==> config.mk <==
export PLATFORM = asap7
export DESIGN_NAME = fifo_uart_tx
export DESIGN_NICKNAME = d
export VERILOG_FILES = /design/src/rtl/uart_tx_pkg.sv /design/src/rtl/uart_baud_cnt.sv /design/src/rtl/fifo_uart_tx.sv
export SDC_FILE = /design/constraint.sdc
export NUM_CORES = 1
export LEC_CHECK = 0
export BUFFER_PORTS_ARGS = -buffer_cell BUFx2_ASAP7_75t_R
export CORE_MARGIN = 2
export CORE_UTILIZATION = 58
export CORNER = BC
export CTS_CLUSTER_SIZE = 20
export DETAILED_ROUTE_END_ITERATION = 8
export PLACE_DENSITY = 0.84
export SLEW_MARGIN = 30
export SYNTH_ARGS = -nofsm -noshare
export SYNTH_HDL_FRONTEND = slang
export SYNTH_SLANG_ARGS = --single-unit
==> constraint.sdc <==
# times in ps, capacitances in fF
create_clock -name clk -period 240 [get_ports clk]
set_input_delay 12 -clock clk [delete_from_list [all_inputs] [get_ports clk]]
set_output_delay 12 -clock clk [all_outputs]
set_load 10 [all_outputs]
==> src/rtl/uart_tx_pkg.sv <==
// Shared constants and state encoding for the fifo-draining UART transmitter.
package uart_tx_pkg;

  localparam int unsigned DATA_BITS = 8;

  // Parity sense: 0 gives even parity (bit makes total ones even), 1 gives odd.
  localparam logic PARITY_ODD = 1'b0;

  typedef enum logic [2:0] {
    IDLE   = 3'd0,
    FETCH  = 3'd1,
    LOAD   = 3'd2,
    START  = 3'd3,
    DATA   = 3'd4,
    PARITY = 3'd5,
    STOP   = 3'd6
  } state_t;

endpackage

==> src/rtl/uart_baud_cnt.sv <==
// Bit-period counter: counts 0..CLKS_PER_BIT-1, reloads on each bit boundary,
// held at zero while clear is high. bit_tick marks the last cycle of a bit.
module uart_baud_cnt #(
  parameter int unsigned CLKS_PER_BIT = 16
) (
  input  logic clk,
  input  logic rst,
  input  logic clear,
  output logic bit_tick
);

  localparam int unsigned CNT_W = (CLKS_PER_BIT > 1) ? $clog2(CLKS_PER_BIT) : 1;
  localparam logic [CNT_W-1:0] LAST = CNT_W'(CLKS_PER_BIT - 1);

  logic [CNT_W-1:0] cnt;

  assign bit_tick = !clear && (cnt == LAST);

  // Counter register: cleared outside a frame, reloaded at each bit boundary.
  always_ff @(posedge clk or posedge rst) begin
    if (rst) begin
      cnt <= '0;
    end else if (clear || bit_tick) begin
      cnt <= '0;
    end else begin
      cnt <= cnt + CNT_W'(1);
    end
  end

endmodule

==> src/rtl/fifo_uart_tx.sv <==
// Drains bytes from an 8-bit synchronous fifo and shifts each out as an
// async-serial frame: start, 8 data bits LSB first, optional parity, stop bit(s).
module fifo_uart_tx
  import uart_tx_pkg::*;
#(
  parameter int unsigned CLKS_PER_BIT = 16,
  parameter int unsigned PARITY_EN    = 0,
  parameter int unsigned STOP_BITS    = 1
) (
  input  logic       clk,
  input  logic       rst,
  input  logic       tx_en,
  input  logic [7:0] buf_out,
  input  logic       buf_empty,
  output logic       rd_en,
  output logic       tx,
  output logic       busy,
  output logic       byte_done
);

  localparam logic [2:0] LAST_DATA = 3'(DATA_BITS - 1);
  localparam logic [2:0] LAST_STOP = 3'(STOP_BITS - 1);

  state_t     state, state_n;
  logic [7:0] shift, shift_n;
  logic [2:0] bit_cnt, bit_cnt_n;
  logic       par_bit, par_bit_n;
  logic       tx_n;
  logic       baud_clr;
  logic       bit_tick;
  logic       frame_go;

  assign frame_go  = tx_en && !buf_empty;
  assign baud_clr  = (state == IDLE) || (state == FETCH) || (state == LOAD);
  assign byte_done = (state == STOP) && bit_tick && (bit_cnt == LAST_STOP);

  uart_baud_cnt #(
    .CLKS_PER_BIT(CLKS_PER_BIT)
  ) u_baud (
    .clk     (clk),
    .rst     (rst),
    .clear   (baud_clr),
    .bit_tick(bit_tick)
  );

  // State register.
  always_ff @(posedge clk or posedge rst) begin
    if (rst) begin
      state <= IDLE;
    end else begin
      state <= state_n;
    end
  end

  // Next-state and datapath decode; tx/rd_en/busy are derived from the next
  // state so that they can be registered and still line up with the state.
  always_comb begin
    state_n   = state;
    shift_n   = shift;
    bit_cnt_n = bit_cnt;
    par_bit_n = par_bit;
    case (state)
      IDLE: begin
        if (frame_go) state_n = FETCH;
      end
      FETCH: begin
        state_n = LOAD;
      end
      LOAD: begin
        shift_n   = buf_out;
        par_bit_n = (^buf_out) ^ PARITY_ODD;
        bit_cnt_n = '0;
        state_n   = START;
      end
      START: begin
        if (bit_tick) state_n = DATA;
      end
      DATA: begin
        if (bit_tick) begin
          shift_n = {1'b0, shift[7:1]};
          if (bit_cnt == LAST_DATA) begin
            bit_cnt_n = '0;
            state_n   = (PARITY_EN != 0) ? PARITY : STOP;
          end else begin
            bit_cnt_n = bit_cnt + 3'd1;
          end
        end
      end
      PARITY: begin
        if (bit_tick) state_n = STOP;
      end
      STOP: begin
        if (bit_tick) begin
          if (bit_cnt == LAST_STOP) begin
            bit_cnt_n = '0;
            state_n   = frame_go ? FETCH : IDLE;
          end else begin
            bit_cnt_n = bit_cnt + 3'd1;
          end
        end
      end
      default: begin
        state_n = IDLE;
      end
    endcase

    case (state_n)
      START:   tx_n = 1'b0;
      DATA:    tx_n = shift_n[0];
      PARITY:  tx_n = par_bit_n;
      default: tx_n = 1'b1;
    endcase
  end

  // Datapath and registered outputs.
  always_ff @(posedge clk or posedge rst) begin
    if (rst) begin
      shift   <= '0;
      bit_cnt <= '0;
      par_bit <= 1'b0;
      tx      <= 1'b1;
      rd_en   <= 1'b0;
      busy    <= 1'b0;
    end else begin
      shift   <= shift_n;
      bit_cnt <= bit_cnt_n;
      par_bit <= par_bit_n;
      tx      <= tx_n;
      rd_en   <= (state_n == FETCH);
      busy    <= (state_n != IDLE);
    end
  end

endmodule
==> results.tsv, run 1 <==
stage	metric	value	unit
layout	share of cells above drive strength 1	30.51	%
layout	Area growth, synth to finish	20.71	%
timing	Final Max Slew Viols	0	
worst_hold_path	Worst Hold Path Cells	4	
setup_path	worst setup path startpoint	state[2]	
routing	routed length per placed instance	1.548	um
worst_hold_path	min-delay src	buf_out[0]	
routing	Vias	1328	
flow_run	max cap viols	0	
timing	Clock Skews	3.427	ps
grt	Global Route Usage Sum	4.582	%
setup_path	Crit Path Class	register to output pin	
die	area of the core	30.33	um^2
routing	Via density	6.120	
timing	Worst-Margin Slew	133.5	ps
timing	unrepaired setup endpoints after global routing	false	
timing	WHS	0.7087	ps
synthesis	post-synthesis sequential area ratio	44.55	%
routing	residual DRC count	0	
setup_path	worst reg2reg startpoint	u_baud.cnt[3]	
grt	largest net degree at the start of global routing	23	
layout	Ant. Diodes	0	
timing	TNS Setup	0	ps
routing	Pre-antenna DRT Iters	4	
layout	post-layout utilization of the core	74.52	%
die	# IOs	16	
die	Row Count	20	
timing	Final min period	221.7	ps
power	Power Density	24030	nW/um^2
synthesis	number of library cell types mapped by synthesis	30	
cts	Clock Pin Slew Worst Setup and Hold Paths	30	ps
cts	CTS root buf	BUFx2	
status	status	complete, no violations	
layout	area of the multi-input gates	8.865	um^2
grt	vias in the first global route	1264	
setup_path	Worst setup SP type	register	
die	Initial Utilization	61.73	%
die	Die Ht	9.681	um
timing	relative slew slack	58.27	%
placement	DP Wirelength	255.3	um
timing	Hold Fails Final Rpt	0	
timing	setup violators final	0	
synthesis	Syn Area/Cell	0.1440	um^2
setup_path	R2R depth	5	
die	die width	9.681	um
placement	gpl congestion	0.5142	
routing	Iter 0 DRT Violations	41	
grt	global route total overflow	0	
layout	leading cell type in the layout, fill and taps excluded	BUFx2	
setup_path	R2R Path End	tx	
setup_path	Worst Path Arrival	210	ps
placement	number of port buffers	15	
power	Leak	10.97	nW
cts	clk buf depth	2	
setup_path	Worst Setup EP	byte_done	
die	die area	93.72	um^2
routing	Total Wirelength	336	um
layout	Storage cell area	8.340	um^2
setup_path	Critical Path RT	228	ps
power	Pwr Total	0.5431	mW
setup_path	Max FO, Critical Path	9	
layout	Final nets	190	
synthesis	Yosys warning count	1	
routing	Final ANT Viol Nets	0	
synthesis	Syn Inst Count	130	
cts	Post-CTS Setup Inserts	0	
cts	cts bufs inserted	3	
timing	period utilization	92.38	%
cts	TritonCTS clock tree	done	
cts	number of H-tree levels	1	
timing	Max Clock Freq	4511	MHz
synthesis	Synth Cell Area	18.72	um^2
setup_path	crit end category	output pin	
layout	filler instances	149	
worst_hold_path	Hold Crit Class	input port to register	
cts	Resized Gates After CTS	0	
layout	most frequent cells in the layout	26 x BUFx2, 22 x DFFASRHQNx1, 22 x TIEHIx1	
grt	first-pass GRT wire length	552	um
cts	clock sinks	22	
setup_path	r2r setup slk	31	ps
power	maximum vdd drop	12260	uV
cts	Worst-Skew Late Latency	36	ps
synthesis	Seq cells post-synth	22	
## area by class of cell
| cell class | count | area share, % |
|---|---|---|
| Sequential cell | 22 | 36.90 |
| Timing Repair Buffer | 26 | 8.581 |
| Tie cell | 22 | 4.258 |
| Clock buffer | 3 | 0.9677 |
| Clock inverter | 1 | 0.3226 |
| Tap cell | 40 | 5.161 |
| Inverter | 23 | 4.581 |
| Multi-Input combinational cell | 80 | 39.23 |
## synth_stat cells
library cell / number / area, um^2
NAND3x1: 1 / 0.1604
AND4x1: 4 / 0.4082
DFFASRHQNx1: 22 / 8.340
OAI21x1: 2 / 0.2333
OR2x2: 3 / 0.2624
OA211x2: 2 / 0.2333
AO32x1: 3 / 0.3499
AO21x1: 7 / 0.6124
AND3x1: 7 / 0.6124
INVx2: 2 / 0.1166
AOI21x1: 1 / 0.1166
XOR2x2: 2 / 0.3208
OR3x4: 1 / 0.1312
TIEHIx1: 1 / 0.04374
XNOR2x2: 6 / 0.9623
NAND2x1: 2 / 0.1750
OR3x1: 3 / 0.2624
AND2x4: 1 / 0.1458
NOR2x1: 13 / 1.137
OA21x2: 2 / 0.2041
NOR3x1: 1 / 0.1604
OA31x2: 1 / 0.2187
BUFx6f: 2 / 0.2916
AND5x1: 2 / 0.2333
BUFx2: 2 / 0.1458
OR4x1: 4 / 0.4082
AO221x1: 7 / 1.021
AND2x2: 4 / 0.3499
INVx1: 21 / 0.9185
OAI22x1: 1 / 0.1458
## worst min-delay path by stage
stage,to
after global placement,shift[7]
after floorplan,shift[7]
after global routing,shift[0]
after CTS,shift[0]
final,shift[0]
after detailed placement,shift[7]
## worst max-delay path, stage by stage (launching register included)
cell	delay, ps
DFFASRHQNx1	65
INVx1	31
AND2x2	29
AND3x1	19
BUFx2	26
## kinds of logic (layout without fill, tap and decap cells)
family,Yosys count,after routing,share of synthesized area (%)
buffers and inverters,27,53,7.866
xor gates and xnor gates,8,8,6.854
DFF,22,22,44.55
AOI/OAI and AO/OA,26,26,16.74
and+or+nand+nor,46,46,23.75
other,1,22,0.2336
## routing by layer
layer	global-route usage [%]	vias up	wire, um
M7	0	-	0
M6	0	0	0
M5	1.754	0	14
M4	1.821	8	35
M3	9.681	93	178
M2	8.986	709	108
M1	-	518	-
## flip-flops by register name, indices dropped and copies added, names as in the netlist
| signal | count |
|---|---|
| shift | 8 |
| u_baud.cnt | 4 |
| rd_en | 1 |
| bit_cnt | 3 |
| par_bit | 1 |
| busy | 1 |
| state | 3 |
| tx | 1 |
## report_power, final
group          leakage [nW]  internal [mW]  switching, mW
sequential             2.48          0.191         0.0442
clock                 0.179         0.0195         0.0437
combinational          8.31          0.125          0.120
## metrics by stage
stage | instances | instance area [um^2] | worst slack [ps]
2_1_floorplan | 151 | 19.64 | 27.94
4_1_cts | 217 | 22.60 | 19.59
3_3_place_gp | 205 | 21.72 | 38.22
3_5_place_dp | 205 | 21.72 | 35.73
5_1_grt | 217 | 22.60 | 11.35
6_report | 217 | 22.60 | 18.30
## what timing repair did
action | CTS | global route
hold buffers | 8 | 0
endpoints found under the setup margin | 0 | 0
endpoints found under the hold margin | 7 | 0
Power figures use the tool's default switching activity.
==> run 2, diff against run 1 <==
- PLACE_DENSITY: 0.84 -> 0.83
- SYNTH_HIERARCHICAL: not set -> 1
- SYNTH_MINIMUM_KEEP_SIZE: not set -> 0
==> run 2 against run 1 <==
Net effect: maximum frequency decreased by 4.2%; clock skew shrank 0.80 ps; design area rose by 5.4%; synthesized area grew 1.6%; core utilization up 3.3 points; non-clock buffer count is 12 higher; clock power increased by 22%; count of clock-buffer cells in the layout is 1 higher; combinational power grew 29%; largest cell class unchanged.
==> results.tsv, run 2 <==
stage	metric	value	unit	change
setup_path	worst reg2reg startpoint	u_baud/cnt[0]		was u_baud.cnt[3]
die	Die Ht	9.725	um	was 9.681 um
synthesis	area leader, netlist	DFFASRHQNx1		unchanged
timing	Max Clock Freq	4321	MHz	was 4511 MHz
synthesis	Seq cells post-synth	22		unchanged
routing	Iter 0 DRT Violations	34		was 41
synthesis	number of library cell types mapped by synthesis	29		was 30
setup_path	Crit path buffers/inverters	2		unchanged
grt	largest net degree at the start of global routing	19		was 23
die	# IOs	16		unchanged
synthesis	asr flop ratio synth	100.0	%	unchanged
layout	max reg flops	8		unchanged
placement	number of port buffers	15		unchanged
layout	largest register by flop count	shift		unchanged
routing	routed length per placed instance	1.520	um	was 1.548 um
die	Row Count	20		unchanged
status	status	complete, no violations		unchanged
timing	setup violators final	0		unchanged
routing	Vias	1381		was 1328
layout	Final nets	200		was 190
cts	Worst-Skew Late Latency	35	ps	was 36 ps
die	area of the core	30.62	um^2	was 30.33 um^2
setup_path	stages on the worst setup path	6		was 4
setup_path	Crit path largest cell delay	46	ps	was 65 ps
timing	Hold Fails Final Rpt	0		unchanged
synthesis	top post-synthesis cells by count	22 x DFFASRHQNx1, 22 x INVx1, 9 x NOR2x1		was 22 x DFFASRHQNx1, 21 x INVx1, 13 x NOR2x1
setup_path	Max FO, Critical Path	6		was 9
synthesis	Synth Cell Area	19.01	um^2	was 18.72 um^2
worst_hold_path	Hold Crit Class	input port to register		unchanged
timing	Final Max Slew Viols	0		unchanged
power	Reg power frac	35.9	%	was 43.2%
setup_path	R2R depth	9		was 5
power	maximum vdd drop	17840	uV	was 12260 uV
die	Initial Utilization	62.09	%	was 61.73%
power	Leak	12.42	nW	was 10.97 nW
layout	Area growth, synth to finish	25.31	%	was 20.71%
timing	relative slew slack	65.53	%	was 58.27%
layout	leading cell type in the layout, fill and taps excluded	BUFx2		unchanged
cts	TritonCTS clock tree	done		unchanged
setup_path	Worst setup SP type	register		unchanged
synthesis	top cells by area, synth	DFFASRHQNx1 44%, XNOR2x2 5.9%, AO221x1 5.4%, INVx1 5.1%, NOR2x1 4.1%		was DFFASRHQNx1 45%, NOR2x1 6.1%, AO221x1 5.5%, XNOR2x2 5.1%, INVx1 4.9%
power	Power Density	25680	nW/um^2	was 24030 nW/um^2
timing	Worst-Margin Slew	110.3	ps	was 133.5 ps
timing	Clock Skews	2.629	ps	was 3.427 ps
cts	CTS root buf	BUFx2		unchanged
cts	number of H-tree levels	1		unchanged
grt	Global Route Usage Sum	4.524	%	was 4.582%
grt	vias in the first global route	1324		was 1264
timing	WHS	2.393	ps	was 0.7087 ps
setup_path	Worst Setup EP	byte_done		unchanged
setup_path	r2r setup slk	13	ps	was 31 ps
placement	DP Wirelength	257.4	um	was 255.3 um
timing	Final min period	231.4	ps	was 221.7 ps
synthesis	Syn Inst Count	131		was 130
cts	clk buf depth	2		unchanged
synthesis	Yosys warning count	33		was 1
cts	Clock Pin Slew Worst Setup and Hold Paths	26	ps	was 30 ps
power	Net Switching	0.2262	mW	was 0.2081 mW
grt	first-pass GRT wire length	584	um	was 552 um
timing	TNS Setup	0	ps	unchanged
layout	final instance area	23.82	um^2	was 22.60 um^2
routing	Pre-antenna DRT Iters	2		was 4
layout	post-layout utilization of the core	77.81	%	was 74.52%
flow_run	max cap viols	0		unchanged
layout	most frequent cells in the layout	31 x BUFx2, 22 x INVx1, 22 x DFFASRHQNx1, 22 x TIEHIx1		was 26 x BUFx2, 22 x DFFASRHQNx1, 22 x TIEHIx1
layout	share of cells above drive strength 1	37.97	%	was 30.51%
setup_path	Critical Path RT	228	ps	about the same
setup_path	most used cell along the critical path	OR3x1		
setup_path	crit-path cells	OR3x1, OR3x1, INVx2, AND4x2, AND4x1, BUFx6f		was INVx1, AND2x2, AND3x1, BUFx2
setup_path	worst setup path startpoint	u_baud/cnt[0]		was state[2]
routing	Via density	6.084		was 6.120
routing	Total Wirelength	345	um	was 336 um
synthesis	Syn Area/Cell	0.1451	um^2	was 0.1440 um^2
synthesis	Post-synth top flop	DFFASRHQNx1		unchanged
setup_path	Crit path max-delay family	simple AND/OR/NAND/NOR gates		was flip-flops
setup_path	R2R Path End	tx		unchanged
die	die width	9.725	um	was 9.681 um
placement	gpl congestion	0.5054		was 0.5142
synthesis	post-synthesis sequential area ratio	43.87	%	was 44.55%
grt	global route total overflow	0		unchanged
power	Int Power	0.3857	mW	was 0.3350 mW
power	Sw Ratio	36.97	%	was 38.31%
synthesis	share of the synthesized area in the top cell type	43.87	%	was 44.55%
cts	clock sinks	22		unchanged
layout	Ant. Diodes	0		unchanged
cts	cts bufs inserted	3		unchanged
timing	period utilization	96.42	%	was 92.38%
setup_path	crit end category	output pin		unchanged
setup_path	Worst Path Arrival	219	ps	was 210 ps
placement	Post-DP Area	22.15	um^2	was 21.72 um^2
power	Comb pwr share	51.5	%	was 45.1%
power	Clk pwr share	12.6	%	was 11.6%
setup_path	Crit Path Class	register to output pin		unchanged
die	die area	94.58	um^2	was 93.72 um^2
timing	unrepaired setup endpoints after global routing	false		unchanged
routing	Final ANT Viol Nets	0		unchanged
routing	residual DRC count	0		unchanged
setup_path	slowest CP cell	DFFASRHQNx1		unchanged
layout	top flop regs	shift: 8 flops, u_baud/cnt: 4 flops		was shift: 8 flops, u_baud.cnt: 4 flops
[run 2: cell count changes after synthesis, moves of 3 or more]
cell / change
OAI21x1: +4
OR4x1: -4
NOR2x1: -4
AO32x1: -3
[run 2: worst register-to-register path: stages (launching register included)]
cell and delay (ps):
DFFASRHQNx1 46, OR3x1 25, OR3x1 24, INVx2 12
AND4x2 32, BUFx3 17, AO211x2 20, OA211x2 20
OA211x2 21, OAI21x1 7
[run 2: logic make-up after synthesis]
group	count (synthesis)	share of synthesized area (%)
DFF	22	43.87
and+or+nand+nor	36	19.02
other	2	0.4601
AOI/OAI and AO/OA	32	20.09
xor gates and xnor gates	9	7.592
buffers and inverters	30	8.972
[run 2: power groups by stage]
stage / clock network, mW / logic, mW / registers (mW)
after floorplan: 0 / 0.273 / 0.226
after global placement: 0 / 0.295 / 0.224
after detailed placement: 0 / 0.303 / 0.225
after CTS: 0.0776 / 0.314 / 0.220
after global routing: 0.0817 / 0.329 / 0.223
final: 0.0772 / 0.315 / 0.220
[run 2: cell type report]
cell class	count	area (um^2)
Sequential cell	22	8.340
Multi-Input combinational cell	77	8.894
Tie cell	22	0.9623
Fill cell	142	6.794
Tap cell	40	1.166
Timing Repair Buffer	38	2.974
Inverter	24	1.094
Clock buffer	4	0.3937
[run 2: repair_timing]
action / in CTS / in global routing
gates resized for setup: 2 / 2
setup endpoints to repair: 1 / 1
setup buffers: 1 / 1
hold buffers: 14 / 0
cloned: 0 / 0
endpoints found under the hold margin: 13 / 0
[run 2: metrics by stage]
stage / instances / setup WS, ps / total power, mW
floorplan: 151 / 1.757 / 0.4987
global placement: 207 / 18.68 / 0.5193
detailed placement: 207 / 16.85 / 0.5273
CTS: 226 / 2.281 / 0.6111
global route: 227 / 0.9460 / 0.6329
finish: 227 / 8.590 / 0.6119
[run 2: worst min-delay path by stage]
stage	start	to	cells after the start
global route	buf_out[7]	shift[7]	3
finish	buf_out[7]	shift[7]	3
CTS	buf_out[7]	shift[7]	3
detailed placement	rst	u_baud/cnt[3]	2
floorplan	rst	u_baud/cnt[0]	1
global placement	rst	u_baud/cnt[3]	2
[run 2: metal layers]
| metal | part of all wire (%) | up-vias | wire length [um] | GRT usage [%] |
|---|---|---|---|---|
| M7 | 0 | - | 0 | 0 |
| M6 | 0 | 0 | 0 | 0 |
| M5 | 6.1 | 0 | 21 | 2.317 |
| M4 | 10 | 20 | 35 | 0.9155 |
| M3 | 52 | 106 | 179 | 9.461 |
| M2 | 32 | 726 | 109 | 9.188 |
| M1 | - | 529 | - | - |
